The PDK used here is ASAP7 with modified .lib files: the timing, capacitance and power values were changed, while the .lef, .gds and wire RC files are unchanged. All results below are for the modified .lib, and differ from what the original PDK gives.

**src/rtl/dsi_lane_hs_v2_if.sv**
```systemverilog
// Signal bundle between the packet assembler / timing config and the DSI HS lane controller,
// including the lane-side outputs towards the serializer and LP drivers.
interface dsi_lane_hs_v2_if #(
    parameter int BYTES = 1,
    parameter int CNT_W = 8
) ();
    logic [8*BYTES-1:0] s_data;
    logic               s_valid;
    logic               s_last;
    logic               s_ready;
    logic [CNT_W-1:0]   cfg_t_lpx;
    logic [CNT_W-1:0]   cfg_t_prep;
    logic [CNT_W-1:0]   cfg_t_zero;
    logic [CNT_W-1:0]   cfg_t_trail;
    logic [CNT_W-1:0]   cfg_t_exit;
    logic [8*BYTES-1:0] hs_data;
    logic               hs_oe;
    logic               lp_p;
    logic               lp_n;
    logic               lp_oe;
    logic               busy;
    logic               underrun;

    modport master (
        output s_data, s_valid, s_last,
        output cfg_t_lpx, cfg_t_prep, cfg_t_zero, cfg_t_trail, cfg_t_exit,
        input  s_ready, hs_data, hs_oe, lp_p, lp_n, lp_oe, busy, underrun
    );

    modport slave (
        input  s_data, s_valid, s_last,
        input  cfg_t_lpx, cfg_t_prep, cfg_t_zero, cfg_t_trail, cfg_t_exit,
        output s_ready, hs_data, hs_oe, lp_p, lp_n, lp_oe, busy, underrun
    );
endinterface

```
**src/rtl/dsi_lane_hs_v2.sv**
```systemverilog
// DSI data-lane HS burst controller: tagged input FIFO, LP/HS entry and exit sequencing
// with runtime timing, and registered lane outputs decoded from the next state.
module dsi_lane_hs_v2 #(
    parameter int BYTES      = 1,
    parameter int FIFO_DEPTH = 16,
    parameter int CNT_W      = 8
) (
    input  logic            clk_base,
    input  logic            reset_n,
    dsi_lane_hs_v2_if.slave bus
);
    localparam int W  = 8 * BYTES;
    localparam int AW = $clog2(FIFO_DEPTH);
    localparam int CW = AW + 1;
    localparam logic [W-1:0] SYNC_WORD = W'(8'hB8) << (W - 8);

    typedef enum logic [2:0] {
        ST_STOP, ST_LPX, ST_PREP, ST_ZERO, ST_SYNC, ST_DATA, ST_TRAIL, ST_EXIT
    } state_t;

    state_t           r_state, w_next;
    logic [W:0]       r_mem [FIFO_DEPTH];
    logic [AW-1:0]    r_wr_ptr, r_rd_ptr;
    logic [CW-1:0]    r_count, r_pkt_cnt, w_count_nxt;
    logic             r_ready;
    logic [CNT_W-1:0] r_cnt, w_last_cnt;
    logic [CNT_W-1:0] r_t_lpx, r_t_prep, r_t_zero, r_t_trail, r_t_exit;
    logic             r_last_tag, r_last_msb;
    logic [W-1:0]     r_hs_data;
    logic             r_hs_oe, r_lp_p, r_lp_n, r_lp_oe, r_busy, r_underrun;
    logic             w_wr, w_rd, w_full, w_empty, w_timeout, w_underrun;
    logic             w_pkt_inc, w_pkt_dec, w_hs;
    logic [W:0]       w_head;

    // Shadow registers hold the last count index of each interval; a zero config behaves as one.
    function automatic logic [CNT_W-1:0] last_of(input logic [CNT_W-1:0] c);
        return (c == '0) ? '0 : c - CNT_W'(1);
    endfunction

    assign w_full    = (r_count == CW'(FIFO_DEPTH));
    assign w_empty   = (r_count == '0);
    assign w_wr      = bus.s_valid && r_ready;
    assign w_head    = r_mem[r_rd_ptr];
    assign w_rd      = (w_next == ST_DATA);
    assign w_pkt_inc = w_wr && bus.s_last;
    assign w_pkt_dec = w_rd && w_head[W];
    assign w_timeout = (r_cnt == w_last_cnt);
    assign w_hs      = (w_next == ST_ZERO) || (w_next == ST_SYNC) ||
                       (w_next == ST_DATA) || (w_next == ST_TRAIL);

    // NOTE: storage is deliberately left out of reset; the pointers and count define what is valid.
    always_ff @(posedge clk_base) begin
        if (w_wr) r_mem[r_wr_ptr] <= {bus.s_last, bus.s_data};
    end

    // NOTE: every variable driven from a combinational block gets a default first, so no latch is inferred.
    always_comb begin
        w_count_nxt = r_count;
        if (w_wr && !w_rd)      w_count_nxt = r_count + CW'(1);
        else if (!w_wr && w_rd) w_count_nxt = r_count - CW'(1);
    end

    // NOTE: state is updated with non-blocking assignments so every register samples pre-edge values.
    always_ff @(posedge clk_base) begin
        if (!reset_n) begin
            r_wr_ptr  <= '0;
            r_rd_ptr  <= '0;
            r_count   <= '0;
            r_pkt_cnt <= '0;
            r_ready   <= 1'b0;
        end else begin
            if (w_wr) r_wr_ptr <= r_wr_ptr + AW'(1);
            if (w_rd) r_rd_ptr <= r_rd_ptr + AW'(1);
            r_count <= w_count_nxt;
            r_ready <= (w_count_nxt != CW'(FIFO_DEPTH));
            if (w_pkt_inc && !w_pkt_dec)      r_pkt_cnt <= r_pkt_cnt + CW'(1);
            else if (!w_pkt_inc && w_pkt_dec) r_pkt_cnt <= r_pkt_cnt - CW'(1);
        end
    end

    always_comb begin
        w_last_cnt = '0;
        case (r_state)
            ST_LPX:   w_last_cnt = r_t_lpx;
            ST_PREP:  w_last_cnt = r_t_prep;
            ST_ZERO:  w_last_cnt = r_t_zero;
            ST_TRAIL: w_last_cnt = r_t_trail;
            ST_EXIT:  w_last_cnt = r_t_exit;
            default:  w_last_cnt = '0;
        endcase
    end

    always_comb begin
        w_next     = r_state;
        w_underrun = 1'b0;
        case (r_state)
            ST_STOP:  if (r_pkt_cnt != '0 || w_full) w_next = ST_LPX;
            ST_LPX:   if (w_timeout) w_next = ST_PREP;
            ST_PREP:  if (w_timeout) w_next = ST_ZERO;
            ST_ZERO:  if (w_timeout) w_next = ST_SYNC;
            ST_SYNC, ST_DATA: begin
                // A word only enters DATA once popped; an empty FIFO before the tag ends the burst.
                if (r_state == ST_DATA && r_last_tag) begin
                    w_next = ST_TRAIL;
                end else if (w_empty) begin
                    w_next     = ST_TRAIL;
                    w_underrun = 1'b1;
                end else begin
                    w_next = ST_DATA;
                end
            end
            ST_TRAIL: if (w_timeout) w_next = ST_EXIT;
            ST_EXIT:  if (w_timeout) w_next = ST_STOP;
            default:  w_next = ST_STOP;
        endcase
    end

    always_ff @(posedge clk_base) begin
        if (!reset_n) begin
            r_state    <= ST_STOP;
            r_cnt      <= '0;
            r_t_lpx    <= '0;
            r_t_prep   <= '0;
            r_t_zero   <= '0;
            r_t_trail  <= '0;
            r_t_exit   <= '0;
            r_last_tag <= 1'b0;
            r_last_msb <= 1'b0;
            r_hs_data  <= '0;
            r_hs_oe    <= 1'b0;
            r_lp_p     <= 1'b1;
            r_lp_n     <= 1'b1;
            r_lp_oe    <= 1'b1;
            r_busy     <= 1'b0;
            r_underrun <= 1'b0;
        end else begin
            r_state    <= w_next;
            r_cnt      <= (w_next != r_state) ? '0 : r_cnt + CNT_W'(1);
            r_underrun <= w_underrun;

            if (r_state == ST_STOP && w_next == ST_LPX) begin
                r_t_lpx   <= last_of(bus.cfg_t_lpx);
                r_t_prep  <= last_of(bus.cfg_t_prep);
                r_t_zero  <= last_of(bus.cfg_t_zero);
                r_t_trail <= last_of(bus.cfg_t_trail);
                r_t_exit  <= last_of(bus.cfg_t_exit);
            end

            // With no data sent the trail inverts a virtual 0, giving all-ones.
            if (w_rd) begin
                r_last_tag <= w_head[W];
                r_last_msb <= w_head[W-1];
            end else if (w_next == ST_SYNC) begin
                r_last_msb <= 1'b0;
            end

            r_hs_data <= '0;
            r_hs_oe   <= w_hs;
            r_lp_oe   <= !w_hs;
            r_lp_p    <= 1'b1;
            r_lp_n    <= 1'b1;
            r_busy    <= (w_next != ST_STOP);
            case (w_next)
                ST_LPX:   r_lp_n <= 1'b0;
                ST_PREP, ST_ZERO: begin
                    r_lp_p <= 1'b0;
                    r_lp_n <= 1'b0;
                end
                ST_SYNC: begin
                    r_lp_p    <= 1'b0;
                    r_lp_n    <= 1'b0;
                    r_hs_data <= SYNC_WORD;
                end
                ST_DATA: begin
                    r_lp_p    <= 1'b0;
                    r_lp_n    <= 1'b0;
                    r_hs_data <= w_head[W-1:0];
                end
                ST_TRAIL: begin
                    r_lp_p    <= 1'b0;
                    r_lp_n    <= 1'b0;
                    r_hs_data <= {W{~r_last_msb}};
                end
                default: ;
            endcase
        end
    end

    assign bus.s_ready  = r_ready;
    assign bus.hs_data  = r_hs_data;
    assign bus.hs_oe    = r_hs_oe;
    assign bus.lp_p     = r_lp_p;
    assign bus.lp_n     = r_lp_n;
    assign bus.lp_oe    = r_lp_oe;
    assign bus.busy     = r_busy;
    assign bus.underrun = r_underrun;
endmodule
```
**src/flat_wrapper.sv**
```systemverilog
// flat-port wrapper written by rule: the top's interface ports become plain ports
module dsi_lane_hs_v2_flat 
#(
    parameter int BYTES      = 1,
    parameter int FIFO_DEPTH = 16,
    parameter int CNT_W      = 8
)
  (clk_base, reset_n, bus_s_data, bus_s_valid, bus_s_last, bus_cfg_t_lpx, bus_cfg_t_prep, bus_cfg_t_zero, bus_cfg_t_trail, bus_cfg_t_exit, bus_s_ready, bus_hs_data, bus_hs_oe, bus_lp_p, bus_lp_n, bus_lp_oe, bus_busy, bus_underrun);
  dsi_lane_hs_v2_if #(.BYTES(BYTES), .CNT_W(CNT_W)) bus_i ();
  input  logic clk_base;
  input  logic reset_n;
  input wire logic [$bits(bus_i.s_data)-1:0] bus_s_data;
  input wire logic [$bits(bus_i.s_valid)-1:0] bus_s_valid;
  input wire logic [$bits(bus_i.s_last)-1:0] bus_s_last;
  input wire logic [$bits(bus_i.cfg_t_lpx)-1:0] bus_cfg_t_lpx;
  input wire logic [$bits(bus_i.cfg_t_prep)-1:0] bus_cfg_t_prep;
  input wire logic [$bits(bus_i.cfg_t_zero)-1:0] bus_cfg_t_zero;
  input wire logic [$bits(bus_i.cfg_t_trail)-1:0] bus_cfg_t_trail;
  input wire logic [$bits(bus_i.cfg_t_exit)-1:0] bus_cfg_t_exit;
  output wire logic [$bits(bus_i.s_ready)-1:0] bus_s_ready;
  output wire logic [$bits(bus_i.hs_data)-1:0] bus_hs_data;
  output wire logic [$bits(bus_i.hs_oe)-1:0] bus_hs_oe;
  output wire logic [$bits(bus_i.lp_p)-1:0] bus_lp_p;
  output wire logic [$bits(bus_i.lp_n)-1:0] bus_lp_n;
  output wire logic [$bits(bus_i.lp_oe)-1:0] bus_lp_oe;
  output wire logic [$bits(bus_i.busy)-1:0] bus_busy;
  output wire logic [$bits(bus_i.underrun)-1:0] bus_underrun;
  assign bus_i.s_data = bus_s_data;
  assign bus_i.s_valid = bus_s_valid;
  assign bus_i.s_last = bus_s_last;
  assign bus_i.cfg_t_lpx = bus_cfg_t_lpx;
  assign bus_i.cfg_t_prep = bus_cfg_t_prep;
  assign bus_i.cfg_t_zero = bus_cfg_t_zero;
  assign bus_i.cfg_t_trail = bus_cfg_t_trail;
  assign bus_i.cfg_t_exit = bus_cfg_t_exit;
  assign bus_s_ready = bus_i.s_ready;
  assign bus_hs_data = bus_i.hs_data;
  assign bus_hs_oe = bus_i.hs_oe;
  assign bus_lp_p = bus_i.lp_p;
  assign bus_lp_n = bus_i.lp_n;
  assign bus_lp_oe = bus_i.lp_oe;
  assign bus_busy = bus_i.busy;
  assign bus_underrun = bus_i.underrun;
  dsi_lane_hs_v2 #(.BYTES(BYTES), .FIFO_DEPTH(FIFO_DEPTH), .CNT_W(CNT_W)) u_core (.clk_base(clk_base), .reset_n(reset_n), .bus(bus_i));
endmodule
```
**config.mk**
```make
export PLATFORM = asap7
export DESIGN_NAME = dsi_lane_hs_v2_flat
export DESIGN_NICKNAME = d
export VERILOG_FILES = /design/src/rtl/dsi_lane_hs_v2_if.sv /design/src/rtl/dsi_lane_hs_v2.sv /design/src/flat_wrapper.sv
export SDC_FILE = /design/constraint.sdc
export NUM_CORES = 1
export LEC_CHECK = 0
export BUFFER_PORTS_ARGS = -buffer_cell BUFx2_ASAP7_75t_R
export CAP_MARGIN = 40
export CORE_MARGIN = 0.75
export CORE_UTILIZATION = 25
export CORNER = TC
export DETAILED_ROUTE_END_ITERATION = 10
export PLACE_DENSITY_LB_ADDON = 0.1
export SLEW_MARGIN = 40
export SYNTH_ARGS = -nofsm -noshare
export SYNTH_HDL_FRONTEND = slang
export SYNTH_SLANG_ARGS = --single-unit
export TC_NLDM_LIB_FILES = /design/modified/asap7sc7p5t_AO_RVT_TT_nldm_211120.lib /design/modified/asap7sc7p5t_INVBUF_RVT_TT_nldm_220122.lib /design/modified/asap7sc7p5t_OA_RVT_TT_nldm_211120.lib /design/modified/asap7sc7p5t_SIMPLE_RVT_TT_nldm_211120.lib /design/modified/asap7sc7p5t_SEQ_RVT_TT_nldm_220123.lib
```
**constraint.sdc**
```tcl
# times in ps, capacitances in fF
create_clock -name clk_base -period 457 [get_ports clk_base]
set_input_delay 22.85 -clock clk_base [delete_from_list [all_inputs] [get_ports clk_base]]
set_output_delay 22.85 -clock clk_base [all_outputs]
set_load 3 [all_outputs]
```
**asap7_excerpts/config.mk**
```make
# From asap7/config.mk (excerpt)
# The design's config.mk overrides what is set with ?=.
export DONT_USE_CELLS          = *x1p*_ASAP7* *xp*_ASAP7*
export DONT_USE_CELLS          += SDF* ICG*
export IO_PLACER_H             ?= M4
export IO_PLACER_V             ?= M5
export PLACE_DENSITY ?= 0.60
export MIN_ROUTING_LAYER       ?= M2
export MIN_CLK_ROUTING_LAYER   ?= M4
export MAX_ROUTING_LAYER       ?= M7
```
**asap7_excerpts/tech.lef**
```lef
# From asap7/lef/asap7_tech_1x_201209.lef (excerpt)
LAYER M2
  TYPE ROUTING ;
  DIRECTION HORIZONTAL ;
  WIDTH 0.018 ;
  PITCH 0.045 0.036 ;
END M2
LAYER M3
  TYPE ROUTING ;
  DIRECTION VERTICAL ;
  PITCH 0.036 ;
  WIDTH 0.018 ;
END M3
LAYER M4
  TYPE ROUTING ;
  DIRECTION HORIZONTAL ;
  PITCH 0.048 ;
  WIDTH 0.024 ;
END M4
LAYER M5
  TYPE ROUTING ;
  DIRECTION VERTICAL ;
  PITCH 0.048 ;
  WIDTH 0.024 ;
END M5
LAYER M6
  TYPE ROUTING ;
  DIRECTION HORIZONTAL ;
  PITCH 0.064 ;
  WIDTH 0.032 ;
END M6
LAYER M7
  TYPE ROUTING ;
  DIRECTION VERTICAL ;
  PITCH 0.064 ;
  WIDTH 0.032 ;
  TYPE ROUTING ;
  DIRECTION VERTICAL ;
END M7
# From asap7/lef/asap7sc7p5t_28_R_1x_220121a.lef (excerpt)
SITE asap7sc7p5t
  CLASS CORE ;
  SIZE 0.054 BY 0.270 ;
END asap7sc7p5t
```
**asap7_excerpts/setRC.tcl**
```tcl
# From asap7/setRC.tcl (excerpt)
# Resistance in kohm and capacitance in fF, per um of wire. Final timing uses extracted values instead.
set_layer_rc -layer M2 -resistance 4.62311E-02 -capacitance 1.84542E-01
set_layer_rc -layer M3 -resistance 3.63251E-02 -capacitance 1.53955E-01
set_layer_rc -layer M4 -resistance 2.03083E-02 -capacitance 1.89434E-01
set_layer_rc -layer M5 -resistance 1.93005E-02 -capacitance 1.71593E-01
set_layer_rc -layer M6 -resistance 1.18619E-02 -capacitance 1.76146E-01
set_layer_rc -layer M7 -resistance 1.25311E-02 -capacitance 1.47030E-01
set_wire_rc -signal -resistance 3.23151E-02 -capacitance 1.73323E-01
set_wire_rc -clock -resistance 5.13971E-02 -capacitance 1.44549E-01
```
**asap7_excerpts/modified/cells.lib**
```liberty
/* modified .lib: these are not the original PDK's values */
/* Excerpt of the modified library that the flow read. Cells: for some kinds of gate, the type with
   the most instances after synthesis (run 1). Some cells of the worst setup path after synthesis
   (run 1) are included. Some of that path's arcs have their delay table, with only the index points
   near the path's slews and loads. Of an arc's conditions, only those that set its delay on the
   path are kept. The other tables are samples, cut to their first index points. All files have the
   units and conditions of the first. Other cells, attributes and tables are omitted. */
/* /design/modified/asap7sc7p5t_AO_RVT_TT_nldm_211120.lib (modified) */
library (asap7sc7p5t_AO_RVT_TT_nldm_211120) {
  delay_model : table_lookup;
  capacitive_load_unit (1,ff);
  leakage_power_unit : "1pW";
  time_unit : "1ps";
  voltage_unit : "1V";
  nom_voltage : 0.7;
  lu_table_template (delay_template_7x7_x1) {
    variable_1 : input_net_transition;
    variable_2 : total_output_net_capacitance;
  }
  power_lut_template (power_template_7x7_x1) {
    variable_1 : input_transition_time;
    variable_2 : total_output_net_capacitance;
  }
  cell (AO21x1_ASAP7_75t_R) {
    area : 0.08748;
    leakage_power () {
      value : 271.786;
    }
    pin (Y) {
      direction : output;
      function : "(A1 * A2) + (B)";
      internal_power () {
        related_pin : "B";
        when : "(!A1 * !A2)";
        rise_power (power_template_7x7_x1) {
          index_1 ("5, 10, 20");
          index_2 ("0.72, 1.44");
          values ( \
            "0.114211, 0.118792", \
            "0.109511, 0.113833", \
            "0.104905, 0.108547" \
          );
        }
      }
    }
    pin (A1) {
      direction : input;
      capacitance : 0.633868;
    }
    pin (A2) {
      direction : input;
      capacitance : 0.649823;
    }
    pin (B) {
      direction : input;
      capacitance : 0.65064;
    }
  }
  cell (AO32x1_ASAP7_75t_R) {
    area : 0.11664;
    pin (Y) {
      direction : output;
      function : "(A1 * A2 * A3) + (B1 * B2)";
      timing () {
        related_pin : "B1";
        timing_sense : positive_unate;
        timing_type : combinational;
        when : "(A1 * A2 * !A3 * B2)";
        cell_fall (delay_template_7x7_x1) {
          index_1 ("5, 10, 20");
          index_2 ("0.72, 1.44, 2.88");
          values ( \
            "24.1953, 27.134, 32.054", \
            "25.41, 28.4443, 33.2797", \
            "27.9182, 30.8744, 35.7963" \
          );
        }
      }
    }
    pin (A1) {
      direction : input;
      capacitance : 0.572735;
    }
    pin (A2) {
      direction : input;
      capacitance : 0.475234;
    }
    pin (A3) {
      direction : input;
      capacitance : 0.530473;
    }
    pin (B1) {
      direction : input;
      capacitance : 0.505078;
    }
    pin (B2) {
      direction : input;
      capacitance : 0.457292;
    }
  }
}
/* /design/modified/asap7sc7p5t_INVBUF_RVT_TT_nldm_220122.lib (modified) */
library (asap7sc7p5t_INVBUF_RVT_TT_nldm_211120) {
  lu_table_template (delay_template_7x7_x1) {
    variable_1 : input_net_transition;
    variable_2 : total_output_net_capacitance;
  }
  cell (BUFx2_ASAP7_75t_R) {
    area : 0.0729;
    leakage_power () {
      value : 208.732;
    }
    pin (Y) {
      direction : output;
      function : "A";
      timing () {
        related_pin : "A";
        timing_sense : positive_unate;
        timing_type : combinational;
        cell_rise (delay_template_7x7_x1) {
          index_1 ("5, 10, 20, 40, 80, 160");
          index_2 ("2.88, 5.76, 11.52, 23.04");
          values ( \
            "27.258, 35.3002, 50.6968, 81.094", \
            "29.557, 37.7466, 53.0516, 83.4152", \
            "33.935, 41.9417, 57.2431, 87.6695", \
            "41.2832, 49.3735, 64.7403, 95.0886", \
            "51.189, 59.338, 74.7874, 105.207", \
            "64.4648, 72.7471, 88.2333, 118.686" \
          );
        }
      }
    }
    pin (A) {
      direction : input;
      capacitance : 0.614421;
    }
  }
  cell (INVx1_ASAP7_75t_R) {
    area : 0.04374;
    leakage_power () {
      value : 130.455;
    }
    pin (Y) {
      direction : output;
      function : "!A";
      timing () {
        related_pin : "A";
        timing_sense : negative_unate;
        timing_type : combinational;
        cell_fall (delay_template_7x7_x1) {
          index_1 ("20, 40");
          index_2 ("0.72, 1.44");
          values ( \
            "10.7125, 14.1768", \
            "14.0651, 18.892" \
          );
        }
      }
    }
    pin (A) {
      direction : input;
      capacitance : 0.650924;
    }
  }
}
/* /design/modified/asap7sc7p5t_OA_RVT_TT_nldm_211120.lib (modified) */
library (asap7sc7p5t_OA_RVT_TT_nldm_211120) {
  lu_table_template (delay_template_7x7_x1) {
    variable_1 : input_net_transition;
    variable_2 : total_output_net_capacitance;
  }
  cell (OA211x2_ASAP7_75t_R) {
    area : 0.11664;
    pin (Y) {
      direction : output;
      function : "(A1 * B * C) + (A2 * B * C)";
      timing () {
        related_pin : "C";
        timing_sense : positive_unate;
        timing_type : combinational;
        when : "(A1 * !A2 * B)";
        cell_rise (delay_template_7x7_x1) {
          index_1 ("10, 20, 40");
          index_2 ("1.44, 2.88");
          values ( \
            "24.3365, 27.9085", \
            "25.9362, 29.5005", \
            "28.7242, 32.3019" \
          );
        }
      }
    }
    pin (A1) {
      direction : input;
      capacitance : 0.405116;
    }
    pin (A2) {
      direction : input;
      capacitance : 0.429034;
    }
    pin (B) {
      direction : input;
      capacitance : 0.326864;
    }
    pin (C) {
      direction : input;
      capacitance : 0.335697;
    }
  }
  cell (OA21x2_ASAP7_75t_R) {
    area : 0.10206;
    leakage_power () {
      value : 451.668;
    }
    pin (Y) {
      direction : output;
      function : "(A1 * B) + (A2 * B)";
    }
    pin (A1) {
      direction : input;
      capacitance : 0.460388;
    }
    pin (A2) {
      direction : input;
      capacitance : 0.48546;
    }
    pin (B) {
      direction : input;
      capacitance : 0.475303;
    }
  }
}
/* /design/modified/asap7sc7p5t_SIMPLE_RVT_TT_nldm_211120.lib (modified) */
library (asap7sc7p5t_SIMPLE_RVT_TT_nldm_211120) {
  lu_table_template (delay_template_7x7_x1) {
    variable_1 : input_net_transition;
    variable_2 : total_output_net_capacitance;
  }
  power_lut_template (power_template_7x7_x1) {
    variable_1 : input_transition_time;
    variable_2 : total_output_net_capacitance;
  }
  cell (AND2x2_ASAP7_75t_R) {
    area : 0.08748;
    pin (Y) {
      direction : output;
      function : "(A * B)";
      timing () {
        related_pin : "A";
        timing_sense : positive_unate;
        timing_type : combinational;
        cell_fall (delay_template_7x7_x1) {
          index_1 ("10, 20, 40");
          index_2 ("1.44, 2.88");
          values ( \
            "25.201, 28.9463", \
            "29.4867, 33.0965", \
            "37.1898, 40.9036" \
          );
        }
      }
    }
    pin (A) {
      direction : input;
      capacitance : 0.439827;
    }
    pin (B) {
      direction : input;
      capacitance : 0.478953;
    }
  }
  cell (AND3x1_ASAP7_75t_R) {
    area : 0.08748;
    leakage_power () {
      value : 166.254;
    }
    pin (Y) {
      direction : output;
      function : "(A * B * C)";
    }
    pin (A) {
      direction : input;
      capacitance : 0.536677;
    }
    pin (B) {
      direction : input;
      capacitance : 0.503244;
    }
    pin (C) {
      direction : input;
      capacitance : 0.502584;
    }
  }
  cell (FAx1_ASAP7_75t_R) {
    area : 0.20412;
    leakage_power () {
      value : 286.455;
    }
    pin (CON) {
      direction : output;
      function : "(!A * !B) + (!A * !CI) + (!B * !CI)";
      timing () {
        related_pin : "CI";
        timing_sense : negative_unate;
        timing_type : combinational;
        when : "(!A * B)";
        cell_rise (delay_template_7x7_x1) {
          index_1 ("10, 20, 40");
          index_2 ("0.72, 1.44, 2.88");
          values ( \
            "17.6636, 22.7723, 32.8311", \
            "20.3195, 25.5049, 35.55", \
            "25.9448, 31.3138, 41.3637" \
          );
        }
      }
    }
    pin (SN) {
      direction : output;
      function : "(A * B * !CI) + (A * !B * CI) + (!A * B * CI) + (!A * !B * !CI)";
    }
    pin (A) {
      direction : input;
      capacitance : 1.66253;
    }
    pin (B) {
      direction : input;
      capacitance : 1.81701;
    }
    pin (CI) {
      direction : input;
      capacitance : 1.35996;
    }
  }
  cell (NAND2x1_ASAP7_75t_R) {
    area : 0.08748;
    leakage_power () {
      value : 128.642;
    }
    pin (Y) {
      direction : output;
      function : "(!A) + (!B)";
      timing () {
        related_pin : "A";
        timing_sense : negative_unate;
        timing_type : combinational;
        cell_rise (delay_template_7x7_x1) {
          index_1 ("5, 10, 20");
          index_2 ("0.72, 1.44");
          values ( \
            "9.85825, 12.6742", \
            "11.4879, 14.3963", \
            "14.9632, 17.8168" \
          );
        }
      }
      internal_power () {
        related_pin : "B";
        rise_power (power_template_7x7_x1) {
          index_1 ("5, 10");
          index_2 ("0.72, 1.44");
          values ( \
            "0.176444, 0.183463", \
            "0.169503, 0.175002" \
          );
        }
      }
    }
    pin (A) {
      direction : input;
      capacitance : 0.901067;
    }
    pin (B) {
      direction : input;
      capacitance : 0.901201;
    }
  }
  cell (NOR2x1_ASAP7_75t_R) {
    area : 0.08748;
    leakage_power () {
      value : 173.153;
    }
    pin (Y) {
      direction : output;
      function : "(!A * !B)";
      timing () {
        related_pin : "B";
        timing_sense : negative_unate;
        timing_type : combinational;
        cell_fall (delay_template_7x7_x1) {
          index_1 ("20, 40, 80, 160");
          index_2 ("2.88, 5.76");
          values ( \
            "19.867, 29.299", \
            "26.2043, 36.3938", \
            "35.1044, 48.7026", \
            "47.2917, 66.0905" \
          );
        }
      }
    }
    pin (A) {
      direction : input;
      capacitance : 0.981333;
    }
    pin (B) {
      direction : input;
      capacitance : 0.996836;
    }
  }
  cell (OR3x1_ASAP7_75t_R) {
    area : 0.08748;
    leakage_power () {
      value : 152.131;
    }
    pin (Y) {
      direction : output;
      function : "(A) + (B) + (C)";
      timing () {
        related_pin : "A";
        timing_sense : positive_unate;
        timing_type : combinational;
        cell_rise (delay_template_7x7_x1) {
          index_1 ("5, 10, 20");
          index_2 ("0.72, 1.44");
          values ( \
            "14.9013, 18.3288", \
            "16.778, 20.1991", \
            "19.998, 23.4274" \
          );
        }
      }
    }
    pin (A) {
      direction : input;
      capacitance : 0.67432;
    }
    pin (B) {
      direction : input;
      capacitance : 0.630491;
    }
    pin (C) {
      direction : input;
      capacitance : 0.630817;
    }
  }
  cell (XNOR2x2_ASAP7_75t_R) {
    area : 0.16038;
    pin (Y) {
      direction : output;
      function : "(A * B) + (!A * !B)";
      timing () {
        related_pin : "B";
        timing_sense : negative_unate;
        timing_type : combinational;
        when : "!A";
        cell_rise (delay_template_7x7_x1) {
          index_1 ("5, 10, 20, 40");
          index_2 ("1.44, 2.88");
          values ( \
            "40.0453, 44.7348", \
            "42.2271, 46.8853", \
            "46.4655, 51.1589", \
            "53.49, 58.1791" \
          );
        }
      }
    }
    pin (A) {
      direction : input;
      capacitance : 1.14773;
    }
    pin (B) {
      direction : input;
      capacitance : 1.10961;
    }
  }
  cell (XOR2x2_ASAP7_75t_R) {
    area : 0.16038;
    leakage_power () {
      value : 349.371;
    }
    pin (Y) {
      direction : output;
      function : "(A * !B) + (!A * B)";
    }
    pin (A) {
      direction : input;
      capacitance : 1.08659;
    }
    pin (B) {
      direction : input;
      capacitance : 1.147;
    }
  }
}
/* /design/modified/asap7sc7p5t_SEQ_RVT_TT_nldm_220123.lib (modified) */
library (asap7sc7p5t_SEQ_RVT_TT_nldm_220123) {
  lu_table_template (delay_template_7x7) {
    variable_1 : input_net_transition;
    variable_2 : total_output_net_capacitance;
  }
  power_lut_template (passive_power_template_7x1) {
    variable_1 : input_transition_time;
  }
  cell (DFFHQNx1_ASAP7_75t_R) {
    area : 0.2916;
    leakage_power () {
      value : 392.85;
    }
    pin (QN) {
      direction : output;
      function : "IQN";
      timing () {
        related_pin : "CLK";
        timing_sense : non_unate;
        timing_type : rising_edge;
        cell_rise (delay_template_7x7) {
          index_1 ("5, 10, 20");
          index_2 ("2.88, 5.76");
          values ( \
            "47.7559, 58.402", \
            "49.1422, 59.7869", \
            "51.7493, 62.3948" \
          );
        }
      }
    }
    pin (CLK) {
      direction : input;
      capacitance : 0.560188;
      internal_power () {
        when : "(!D * !QN)";
        fall_power (passive_power_template_7x1) {
          index_1 ("5, 10");
          values ( \
            "0.711558, 0.707302" \
          );
        }
      }
    }
    pin (D) {
      direction : input;
      capacitance : 0.65941;
    }
    ff (IQN,IQNN) {
      clocked_on : "CLK";
      next_state : "!D";
    }
  }
}
```
# results with the modified .lib
=== Word level (Yosys, flattened, before mapping) ===
Memories as Yosys holds them, arrays and structs flattened. A register that Yosys moved wholly into a read port is not among the register bits.
Index checks and enable logic that the tools add are counted.

* Word-level logic and storage cells: 117
* Memories kept: 1
* Register bits: 86
* Output and inout port bits: 15
* Bits in writable memories: 144
* Bits of input ports: 52

{| class="wikitable"
|+ Memory list
! name !! depth !! bits a word !! read ports !! clocked after Yosys merged registers in !! write ports !! RTL line !! RTL
|-
| u_core.r_mem || 16 || 9 || 1 || 1 || 1 || dsi_lane_hs_v2.sv:22 || <nowiki>logic [W:0] r_mem [FIFO_DEPTH];</nowiki>
|}

* Bitwise operators: 3
* Equal/unequal tests: 17
* $add $sub $neg: 12
* Mux-type cells: 29
* Reductions and logical operators: 34

{| class="wikitable"
|+ Operators with widths
! cell !! count
|-
| zero test 8 bit || 5
|-
| 2-to-1 mux 8 bit || 5
|-
| case mux 8 bit (5 select lines) || 1
|-
| subtractor 8 x 1 -> 8 bit, second input constant || 5
|-
| case mux 8 bit (3 select lines) || 1
|-
| equality test 3 bit, second input constant || 7
|-
| 2-to-1 mux 3 bit || 7
|-
| case mux 3 bit (7 select lines) || 1
|-
| 2-to-1 mux 5 bit || 4
|-
| equality test 3 x 2 -> 1 bit, second input constant || 4
|-
| adder 5 x 1 -> 5 bit, second input constant || 2
|-
| subtractor 5 x 1 -> 5 bit, second input constant || 2
|-
| logical AND 1 bit || 9
|-
| adder 4 x 1 -> 4 bit, second input constant || 2
|-
| adder 8 x 1 -> 8 bit, second input constant || 1
|-
| equality test 8 bit || 1
|-
| 2-to-1 mux 4 bit || 2
|-
| 2-to-1 mux 1 bit || 7
|-
| equality test 3 x 1 -> 1 bit, second input constant || 2
|-
| OR reduction 6 bit || 1
|-
| equality test 5 bit, second input constant || 1
|-
| zero test 1 bit || 5
|-
| zero test 5 bit || 1
|-
| != test 5 bit, second input constant || 1
|-
| 11 further kinds || 18
|}

=== Longest topological paths before layout ===
Gate-level depths: netlist (run 1).

* Word-level depth: 10
* Mapped depth: 14

=== Least setup slack after synthesis (run 1) ===
Ideal clock, no wire load.

* Path kind: reg-to-reg
* From: register u_core.r_state[1]
* To: register u_core.r_pkt_cnt[3]
* Buffers on the path: 2
* Cell stages (with the launch flop): 14
* Arrival: 469.6 ps
* Path slack: -28.6 ps
* Required time: 440.9 ps
* Clock period less this slack: 485.6 ps
* Path through: DFFHQNx1 -> BUFx2 -> AND2x2 -> OA211x2 -> BUFx2 -> AND3x1 -> NOR2x1 -> MAJx2 -> FAx1 -> INVx1 -> AND2x2 -> AO32x1 -> XNOR2x2 -> AND2x2

* Longest elaborated chain between the ends: 10
* Elaborated cells between the ends (all ways): 27

{| class="wikitable"
|+ RTL lines
! item !! RTL line !! RTL
|-
| start: declaration || dsi_lane_hs_v2.sv:21 || <nowiki>state_t r_state, w_next;</nowiki>
|-
| start signal: assignment || dsi_lane_hs_v2.sv:137 || <nowiki>r_state <= w_next;</nowiki>
|-
| equality test 3 bit (tied with other cells) || dsi_lane_hs_v2.sv:83, dsi_lane_hs_v2.sv:96 ||
|-
| case mux 8 bit (5 select lines) || dsi_lane_hs_v2.sv:83 || <nowiki>case (r_state)</nowiki>
|-
| equality test 8 bit || dsi_lane_hs_v2.sv:47 || <nowiki>assign w_timeout = (r_cnt == w_last_cnt);</nowiki>
|-
| 2-to-1 mux 3 bit (on tied branches) || n/a ||
|-
| case mux 3 bit (7 select lines) * || dsi_lane_hs_v2.sv:96 || <nowiki>case (r_state)</nowiki>
|-
| equality test 3 bit * || dsi_lane_hs_v2.sv:44 || <nowiki>assign w_rd = (w_next == ST_DATA);</nowiki>
|-
| logical AND 1 bit * || dsi_lane_hs_v2.sv:46 || <nowiki>assign w_pkt_dec = w_rd && w_head[W];</nowiki>
|-
| zero test 1 bit || dsi_lane_hs_v2.sv:76 || <nowiki>if (w_pkt_inc && !w_pkt_dec) r_pkt_cnt <= r_pkt_cnt + CW'(1);</nowiki>
|-
| logical AND 1 bit || dsi_lane_hs_v2.sv:76 ||
|-
| 2-to-1 mux 5 bit or nonzero test 2 bit (tied branches) || n/a ||
|-
| end signal: assignment || dsi_lane_hs_v2.sv:76 ||
|-
| end signal: assignment || dsi_lane_hs_v2.sv:77 || <nowiki>else if (!w_pkt_inc && w_pkt_dec) r_pkt_cnt <= r_pkt_cnt - CW'(1);</nowiki>
|-
| end: declaration || dsi_lane_hs_v2.sv:24 || <nowiki>logic [CW-1:0] r_count, r_pkt_cnt, w_count_nxt;</nowiki>
|}

Every way passes the cells marked *; elsewhere a longest branch is shown, timed or not.
A chain may end at the register's enable or synchronous reset.

=== Worst setup path after layout (run 1) ===
* From: register u_core.r_state[2]
* To: register u_core.r_hs_data[1], in the netlist u_core.bus.hs_data[1]

* Longest elaborated chain between the ends: 7
* Elaborated cells between the ends (all ways): 24

{| class="wikitable"
|+ RTL lines
! item !! RTL line !! RTL
|-
| equality test 3 bit (tied with other cells) || dsi_lane_hs_v2.sv:83, dsi_lane_hs_v2.sv:96 ||
|-
| case mux 8 bit (5 select lines) || dsi_lane_hs_v2.sv:83 ||
|-
| equality test 8 bit || dsi_lane_hs_v2.sv:47 ||
|-
| 2-to-1 mux 3 bit (on tied branches) || n/a ||
|-
| case mux 3 bit (7 select lines) * || dsi_lane_hs_v2.sv:96 ||
|-
| equality test 3 bit || dsi_lane_hs_v2.sv:163 || <nowiki>case (w_next)</nowiki>
|-
| case mux 8 bit (3 select lines) * || dsi_lane_hs_v2.sv:163 ||
|-
| end signal: assignment || dsi_lane_hs_v2.sv:177 || <nowiki>r_hs_data <= w_head[W-1:0];</nowiki>
|-
| end signal: assignment || dsi_lane_hs_v2.sv:182 || <nowiki>r_hs_data <= {W{~r_last_msb}};</nowiki>
|-
| end: declaration || dsi_lane_hs_v2.sv:29 || <nowiki>logic [W-1:0] r_hs_data;</nowiki>
|}

Marked as above.

=== The excerpt's cells in the synthesized netlist (run 1) ===
{| class="wikitable"
|+ Instances and area
! cell !! count !! area (um^2)
|-
| DFFHQNx1 || 234 || 68.234
|-
| NAND2x1 || 154 || 13.472
|-
| AO21x1 || 131 || 11.460
|-
| INVx1 || 126 || 5.511
|-
| NOR2x1 || 123 || 10.760
|-
| OA21x2 || 95 || 9.696
|-
| BUFx2 || 90 || 6.561
|-
| OA211x2 || 86 || 10.031
|-
| OR3x1 || 78 || 6.823
|-
| AND3x1 || 49 || 4.287
|-
| AND2x2 || 46 || 4.024
|-
| XOR2x2 || 13 || 2.085
|-
| XNOR2x2 || 10 || 1.604
|-
| AO32x1 || 5 || 0.583
|-
| FAx1 || 1 || 0.204
|-
| other types (26) || 122 || 15.309
|-
| all cells || 1363 || 170.644
|}

=== Worst setup path after synthesis (run 1), arc by arc ===
Ideal clock, no wire load.

* Path kind: reg-to-reg
* Clock arrival at the launching flip-flop: 0.0 ps

{| class="wikitable"
|+ Arcs
! cell !! timing arc !! edges !! input transition (ps) !! fanout !! load (fF) !! arc delay (ps) !! output arrival (ps)
|-
| DFFHQNx1 || CLK to QN || rise to rise || 0.0 || 6 || 4.47 || 52.2 || 52.2
|-
| BUFx2 || A to Y || rise to rise || 40.1 || 10 || 7.07 || 52.9 || 105.1
|-
| AND2x2 || B to Y || rise to rise || 46.5 || 3 || 2.37 || 37.9 || 143.0
|-
| OA211x2 || C to Y || rise to rise || 19.4 || 1 || 0.61 || 23.8 || 166.8
|-
| BUFx2 || A to Y || rise to rise || 9.4 || 8 || 4.83 || 34.8 || 201.6
|-
| AND3x1 || A to Y || rise to rise || 33.2 || 6 || 3.89 || 50.7 || 252.3
|-
| NOR2x1 || B to Y || rise to fall || 46.0 || 5 || 4.80 || 34.7 || 287.0
|-
| MAJx2 || C to Y || fall to fall || 41.2 || 1 || 1.36 || 32.4 || 319.4
|-
| FAx1 || CI to CON || fall to rise || 10.8 || 1 || 0.65 || 17.4 || 336.8
|-
| INVx1 || A to Y || rise to fall || 33.6 || 2 || 1.41 || 17.2 || 354.0
|-
| AND2x2 || A to Y || fall to fall || 18.7 || 1 || 0.51 || 26.6 || 380.6
|-
| AO32x1 || B1 to Y || fall to fall || 8.2 || 1 || 0.99 || 26.1 || 406.7
|-
| XNOR2x2 || B to Y || fall to rise || 11.9 || 1 || 0.48 || 39.9 || 446.6
|-
| AND2x2 || B to Y || rise to rise || 12.3 || 1 || 0.66 || 23.0 || 469.6
|}

* Arrival: 469.6 ps
* Required time: 440.9 ps
* Path slack: -28.6 ps

# results with the modified .lib
==> flow_summary.ini, run 1 <==
[grt]
grt_first_pass_wirelength_um = 6180
grt_pass1_vias = 11300
grt_max_degree = 91
grtUsageTotal = 0.0639
grt_remaining_overflow = 0

[yosys]
synth-compound-area-share = 0.231
synth_top_cell_by_area = DFFHQNx1
synth.top_cell.area_share = 0.400
avgSynthCellArea_um2 = 0.125
syn_area_um2 = 171
ys_warn_count = 1
synth_cell_type_count = 41
synth-simple-area-share = 0.266
synth_area_leaders = DFFHQNx1, NAND2x1, AO21x1, NOR2x1, OA211x2
synthCells = 1363
ys_ff_latch = 234
synthesis.nets = 1416
ys_seq_area_frac = 0.400
synth-xor-area-share = 0.0247
synthAdderAreaFrac = 0.00197
synth_comb_area_leader = simple AND/OR/NAND/NOR gates

[routing]
firstDrtPassIters = 4
drt-initial-drc-count = 221
vias = 12100
avgRoutedWirePerCell_um = 2.23
vias_per_cell = 6.57
postRouteWirelength_um = 4110
drc = 0
postRouteAntennaNets = 0

[clock_network]
cts_tree = built
root_buffer = BUFx8
numCtsBuffers = 15
cts_max_level = 1
clkTransAtPathRegs_ps = 24
clockBufferDepth = 3
cts.sink_count = 234
clk_latency_ps = 120

[floorplanning]
num_rows = 96
placeableCoreArea_um2 = 676
io-pin-count = 67
die_w_um = 27.6
start_util = 0.252
die_area_um2 = 763
die_h_um = 27.6

[power]
total_power_mw = 1.81
ir_drop_mv = 3.67
power_density_nw_per_um2 = 9010
leakage_nw = 373

[setup_path]
crit_chain = BUFx6f -> OR3x1 -> AO21x1 -> AND4x1 -> XNOR2x2 -> AND5x2 -> AND3x4 -> XNOR2x1 -> AND5x2 -> OA21x2
crit_type = reg2reg
crit_top_cell = AND5x2
cp.required_ps = 565
cp_max_fo = 8
critical-path-max-stage-delay_ps = 64
end_kind = register
worstSetupStartpointType = register
cp_data_arrival_time_ps = 554
slowest_stage = DFFHQNx2

[timing]
finalCritPeriodShare = 0.976
rsz0062_at_grt = no
finalHoldViolCount = 0
relSlewSlack = 0.453
worstMarginPinSlew_ps = 175
fmax_mhz = 2240
fin_ws_ps = 11.1
fin_skew_ps = 12.5
setup_violations = 0
drv_slew = 0
tns_ps = 0
min_period_ps = 446

[cells_and_area]
mostFrequentLayoutCells = BUFx2, DFFHQNx1, NAND2x1
area_growth_syn_to_layout_pct = 17.8
final_common_cell = BUFx2
antennaDiodeCount = 0
drive_gt1_frac = 0.394
fin_nets = 1649
n_fill_cell = 3300
fin_util = 0.297

[placed_design]
port_buffers = 66
hpwl_um = 2730
dp_slack_ps = -3.31
gp_congestion = 0.534

[min_path]
hp-class = in2reg

[status]
status = completed

[job]
drv_cap = 0
[worst paths after layout]
path / start / endpoint / slack [ps] / cells after the start
max reg2reg: u_core.r_state[2] / u_core.bus.hs_data[1] / 11 / 10
min: bus_cfg_t_exit[7] / u_core.r_t_exit[6] / 8 / 5
min reg2reg: u_core.r_mem[3][6] / u_core.r_mem[3][6] / 53 / 2
max: u_core.r_state[2] / u_core.bus.hs_data[1] / 11 / 10
[critical path: cells and delay by family, from the launching register on]
kind                   cells  cell delay (ps)
AO/OA/AOI/OAI              2               41
XOR/XNOR                   2               88
buffers and inverters      1               38
flip-flops                 1               64
AND/OR/NAND/NOR            5              202
[repair_timing]
action / in CTS / in global routing
hold buffers: 180 / 1
setup endpoints to repair: 4 / 19
setup buffers: 2 / 3
cloned: 1 / 1
gates resized for setup: 4 / 10
endpoints found under the hold margin: 191 / 1
pin swaps: 1 / 3
[stage by stage]
stage | hold slack, ps | cells | cell area, µm²
finish | 8.05 | 1845 | 201
global route | 1.03 | 1845 | 201
CTS | 0.618 | 1828 | 199
detailed placement | 53.3 | 1620 | 180
global placement | 53.4 | 1608 | 179
floorplan | 30.7 | 1363 | 171
[power by group]
group / leakage, nW / switching [mW] / internal, mW
Sequential: 87.5 / 0.0427 / 0.851
Clock: 12.7 / 0.255 / 0.244
Combinational: 272 / 0.189 / 0.230
Total: 373 / 0.486 / 1.33
[registers in the layout (all words and copies together), names as in the netlist, 3 cells and up, named ones only]
| name | count |
|---|---|
| u_core.bus.hs_data | 8 |
| u_core.r_t_exit | 8 |
| u_core.r_t_trail | 8 |
| u_core.r_cnt | 8 |
| u_core.r_t_zero | 8 |
| u_core.r_wr_ptr | 4 |
| u_core.r_pkt_cnt | 5 |
| u_core.r_t_lpx | 8 |
| u_core.r_state | 3 |
| u_core.r_mem | 144 |
| u_core.r_rd_ptr | 4 |
| u_core.r_t_prep | 8 |
| u_core.r_count | 5 |
[cells in the mapped netlist, drive strengths merged]
cell	count
NOR3	2
BUF	96
AO221	1
AND2	47
XNOR2	13
AO32	5
AO31	1
NAND3	2
DFFHQN	234
NAND2	154
OR4	9
NOR2	124
AOI21	9
FA	1
OA21	95
AO211	1
MAJ	1
OA211	86
AND3	52
AO22	3
OR2	24
AND4	8
AO21	131
XOR2	13
AOI211	1
AOI22	1
AND5	3
OAI21	23
OAI22	18
OR3	78
INV	127
[per-layer routing]
layer | wire [µm] | global-route usage | vias up
M7 | 0 | 0 | -
M6 | 0 | 0 | 0
M5 | 99 | 0.0115 | 0
M4 | 137 | 0.00934 | 80
M3 | 1930 | 0.127 | 298
M2 | 1940 | 0.162 | 6742
M1 | - | - | 5009
[layout make-up]
| cell class | instances | area (µm²) | area share |
|---|---|---|---|
| multi-input cells | 906 | 89.5 | 0.445 |
| clock buffers | 19 | 4.75 | 0.0236 |
| flip-flops and latches | 234 | 68.3 | 0.340 |
| inverters | 127 | 5.60 | 0.0278 |
| repair buffers | 312 | 25.4 | 0.126 |
| clock inverters | 6 | 0.525 | 0.00261 |
| well taps | 241 | 7.03 | 0.0350 |
[cell families after synthesis]
group,Yosys count
adders and majority gates,2
DFF,234
and+or+nand+nor,503
AOI/OAI and AO/OA,375
xor gates and xnor gates,26
buffers and inverters,223
No activity file was read; power rests on OpenSTA's default activity.
==> inputs of run 2 (changes only) <==
--- a/config.mk
+++ b/config.mk
@@ -12,6 +12,7 @@
 export CORNER = TC
 export DETAILED_ROUTE_END_ITERATION = 10
 export PLACE_DENSITY_LB_ADDON = 0.1
+export REMOVE_ABC_BUFFERS = 1
 export SLEW_MARGIN = 40
 export SYNTH_ARGS = -nofsm -noshare
 export SYNTH_HDL_FRONTEND = slang
# results with the modified .lib
==> run 2 against run 1 <==
  * Critical path depth unchanged
  * Worst setup slack got worse by 11 ps
  * Cell count increased by 0.70%
  * Clock power increased by 4.8%
  * Clock-buffer cell count increased by 4
  * Highest routed layer unchanged
==> flow_summary.ini, run 2 (synthesis gave the netlist of run 1 again) <==
[routing]
vias = 12200
firstDrtPassIters = 4
drt-initial-drc-count = 233
postRouteAntennaNets = 0
avgRoutedWirePerCell_um = 2.30
drc = 0
postRouteWirelength_um = 4270
vias_per_cell = 6.58

[floorplanning]
placeableCoreArea_um2 = 676
die_h_um = 27.6
start_util = 0.252
die_area_um2 = 763
num_rows = 96
io-pin-count = 67
die_w_um = 27.6

[setup_path]
crit_type = reg2reg
cp.required_ps = 563
r2r_cells = 10
cp_data_arrival_time_ps = 563
worstSetupStartpointType = register
end_kind = register
cp_max_fo = 7

[cells_and_area]
fin_nets = 1662
final_common_cell = BUFx2
instances_no_fill = 1858
fin_util = 0.299
area_growth_syn_to_layout_pct = 18.6
drive_gt1_frac = 0.397
mostFrequentLayoutCells = BUFx2, DFFHQNx1, NAND2x1
top_register = u_core.r_mem
finalInstanceArea_um2 = 202
antennaDiodeCount = 0
largest_reg_flops = 144

[timing]
finalHoldViolCount = 0
setup_violations = 0
min_period_ps = 456
worstMarginPinSlew_ps = 178
tns_ps = 0
fmax_mhz = 2190
fin_ws_ps = 0.585
fin_skew_ps = 11.0
rsz0062_at_grt = yes
finalCritPeriodShare = 0.999
relSlewSlack = 0.443
drv_slew = 0

[placed_design]
hpwl_um = 2910
gp_congestion = 0.555
place_inst = 1649
dp_slack_ps = -9.70
place_area_um2 = 182
port_buffers = 66

[clock_network]
clkTransAtPathRegs_ps = 24
cts_tree = built
cts_max_level = 1
clockBufferDepth = 3
root_buffer = BUFx8
clk_latency_ps = 124
numCtsBuffers = 15
cts.sink_count = 234

[grt]
grt_remaining_overflow = 0
grt_max_degree = 71
grt_busiest_layer = M2
grtUsageTotal = 0.0663
grtUsagem4 = 0.0101
use_m3 = 0.140
use_m2 = 0.163
grt_first_pass_wirelength_um = 6380
grt_pass1_vias = 11300

[job]
drv_cap = 0

[min_path]
min_path_cells = 4
hp-class = in2reg

[power]
ir_drop_mv = 3.33
leakage_nw = 374
power_density_nw_per_um2 = 9100

[status]
status = completed
==> run 2: cell count changes in the layout (fill, tap and decap cells not counted), moves of 2 or more <==
| cell | delta |
|---|---|
| AND3x2 | -2 |
| BUFx2 | -2 |
| BUFx3 | +10 |
| BUFx4f | +13 |
| BUFx6f | -2 |
| INVx2 | -2 |
| INVx4 | -2 |
==> run 2: layout make-up <==
cell class | instances | area, µm²
sequential | 234 | 68.3
multi-input combinational | 906 | 89.5
tap | 241 | 7.03
timing repair buffer | 325 | 26.1
fill | 3237 | 474
clock inverter | 2 | 0.408
inverter | 127 | 5.60
clock buffer | 23 | 5.45
==> run 2: worst paths after layout <==
check                                    startpoint               endpoint  slack [ps]
worst max-delay path              u_core.r_state[2]  u_core.bus.hs_data[0]         0.6
worst max register to register    u_core.r_state[2]  u_core.bus.hs_data[0]         0.6
worst min register to register  u_core.r_mem[13][3]    u_core.r_mem[13][3]          53
worst min-delay path                        reset_n       u_core.bus.lp_oe           4
==> run 2: what timing repair did <==
action | in CTS | in global routing
gates resized for setup | 7 | 6
pin swaps | 1 | 10
hold buffers | 177 | 0
endpoints found under the setup margin | 7 | 18
setup buffers | 1 | 1
cloned | 1 | 0
endpoints found under the hold margin | 201 | 0
==> run 2: stage by stage <==
step | power [mW] | hold slack, ps
finish | 1.84 | 3.94
global route | 1.90 | 3.48
CTS | 1.86 | 0.603
detailed placement | 1.30 | 53.3
global placement | 1.30 | 53.5
floorplan | 1.18 | 18.6
==> run 2: critical path, stage by stage (launching register included) <==
cell      delay, ps
DFFHQNx2         68
BUFx6f           40
OR4x1            38
AND3x1           22
AND3x4           34
XNOR2x1          18
AND5x2           60
AND3x4           39
XNOR2x1          42
AND5x2           57
OA21x2           22
==> run 2: report_power, final <==
part           total, mW  internal (mW)  switching (mW)
clock network      0.522          0.273           0.249
logic              0.425          0.234           0.191
registers          0.894          0.851          0.0428
==> run 2: per-layer routing <==
metal  share of wire  wire [µm]  vias up
M4             0.034        144       46
M2              0.46       1970     6851
M1                 -          -     5034
M6                 0          0        0
M7                 0          0        -
M3              0.49       2100      297
M5             0.013         54        0
==> inputs of run 3 (changes only) <==
--- a/config.mk
+++ b/config.mk
@@ -7,7 +7,7 @@
 export LEC_CHECK = 0
 export BUFFER_PORTS_ARGS = -buffer_cell BUFx2_ASAP7_75t_R
 export CAP_MARGIN = 40
-export CORE_MARGIN = 0.75
+export CORE_MARGIN = 3
 export CORE_UTILIZATION = 25
 export CORNER = TC
 export DETAILED_ROUTE_END_ITERATION = 10
# results with the modified .lib
==> run 3 against run 2 <==
  * Largest power group unchanged
  * Clock skew rose by 0.79 ps
  * Utilization rose by 0.21 points
  * Worst setup slack improved by 3.0 ps
==> flow_summary.ini, run 3 (synthesis gave the netlist of run 1 again) <==
[timing]
relSlewSlack = 0.574
fmax_mhz = 2210
setup_violations = 0
fin_skew_ps = 11.8
finalHoldViolCount = 0
rsz0062_at_grt = yes
whs_ps = 5.76
drv_slew = 0
worstMarginPinSlew_ps = 136
finalCritPeriodShare = 0.992
min_period_ps = 453

[clock_network]
cts.sink_count = 234
clockBufferDepth = 3
numCtsBuffers = 16
root_buffer = BUFx8
cts_max_level = 1
cts_tree = built
clk_latency_ps = 123
clkTransAtPathRegs_ps = 23

[power]
power_density_nw_per_um2 = 9050
internal-power_mw = 1.34
leakage_nw = 374
ir_drop_mv = 2.64
clkPwrFrac = 0.290
p_sw_frac = 0.266
switching_power_mw = 0.486
pwr-share-seq = 0.489
share_comb_of_total_power = 0.220

[floorplanning]
io-pin-count = 67
die_w_um = 32.1
start_util = 0.255
die_area_um2 = 1030
die_h_um = 32.1
placeableCoreArea_um2 = 669
num_rows = 95

[status]
status = completed

[routing]
route.layer.m2.wl_um = 2000
vias_per_cell = 6.56
postRouteAntennaNets = 0
m4_length_um = 167
drc = 0
avgRoutedWirePerCell_um = 2.38
postRouteWirelength_um = 4400
vias = 12100
drt-initial-drc-count = 207
firstDrtPassIters = 4
wl_m3_um = 2130

[cells_and_area]
antennaDiodeCount = 0
final_common_cell = BUFx2
mostFrequentLayoutCells = BUFx2, DFFHQNx1, NAND2x1
fin_nets = 1655
instances_no_fill = 1847
n_fill_cell = 3233
drive_gt1_frac = 0.393
area_growth_syn_to_layout_pct = 18.2
top_register = u_core.r_mem
largest_reg_flops = 144

[grt]
grt_remaining_overflow = 0
grtUsageTotal = 0.0497
grt_first_pass_wirelength_um = 6550
grt_max_degree = 49
grt_pass1_vias = 11100

[placed_design]
gp_congestion = 0.550
place_inst = 1632
hpwl_um = 3050
port_buffers = 66

[setup_path]
cp_data_arrival_time_ps = 564
end_kind = register
worstSetupStartpointType = register
cp.required_ps = 567
cp_max_fo = 7
crit_type = reg2reg

[min_path]
hp-class = in2reg

[job]
drv_cap = 0
## run 3: changes by cell type in the layout (fill, tap and decap cells not counted), moves of 2 or more
| cell | before | now |
|---|---|---|
| BUFx6f | 11 | 14 |
| BUFx16f | 12 | 14 |
| BUFx4f | 22 | 11 |
| BUFx3 | 52 | 48 |
## run 3: worst paths after layout
check	startpoint	end	slack (ps)	depth (start not counted)
worst min-delay path	bus_s_last	u_core.r_mem[15][8]	6	4
worst min register to register	u_core.r_mem[15][4]	u_core.r_mem[15][4]	53	2
worst max-delay path	u_core.r_state[2]	u_core.bus.hs_oe	4	11
worst max register to register	u_core.r_state[2]	u_core.bus.hs_oe	4	11
## run 3: per-layer routing
layer / track usage / part of all wire / up-vias
M6: 0 / 0 / 0
M2: 0.118 / 0.45 / 6779
M7: 0 / 0 / -
M4: 0.0103 / 0.038 / 58
M1: - / - / 5017
M5: 0.00818 / 0.024 / 0
M3: 0.103 / 0.48 / 266
## run 3: layout make-up
class                      instances  area, µm²  share of cell area
clock buffer                      21       5.35              0.0265
clock inverter                     4      0.569             0.00282
inverter                         127       5.60              0.0278
multi-input combinational        906       89.4               0.443
sequential                       234       68.3               0.339
tap                              238       6.94              0.0344
timing repair buffer             317       25.6               0.127
## run 3: power by group through the flow
| stage | logic, mW | clock network [mW] | registers, mW |
|---|---|---|---|
| 2_1_floorplan | 0.251 | 0 | 0.928 |
| 4_1_cts | 0.401 | 0.544 | 0.895 |
| 6_report | 0.402 | 0.530 | 0.893 |
| 3_5_place_dp | 0.349 | 0 | 0.926 |
| 5_1_grt | 0.424 | 0.562 | 0.897 |
| 3_3_place_gp | 0.349 | 0 | 0.927 |
## run 3: critical path, stage by stage (launching register included)
cell	delay [ps]
DFFHQNx2	66
BUFx6f	39
OR4x1	43
AND3x1	22
AND3x4	29
XNOR2x1	19
AND5x2	64
AND3x4	42
XNOR2x1	37
BUFx3	37
OA21x2	22
OA21x2	18
## run 3: timing repair
item / 4_1_cts / 5_1_grt
pin swaps: 0 / 10
hold endpoints to repair: 213 / 0
gates resized for setup: 3 / 6
hold buffers: 177 / 0
setup buffers: 1 / 1
cloned: 0 / 1
setup endpoints to repair: 7 / 15
## run 3: metrics by stage
stage	setup WS, ps	setup TNS [ps]	power [mW]	utilization	instance area, µm²
CTS	2.92	0	1.84	0.299	200
detailed placement	-2.95	-4.84	1.27	0.271	181
floorplan	-277	-3789	1.18	-	163
global placement	-0.829	-0.829	1.28	0.268	179
finish	3.61	0	1.83	0.301	202
global route	-7.94	-18.9	1.88	0.301	202
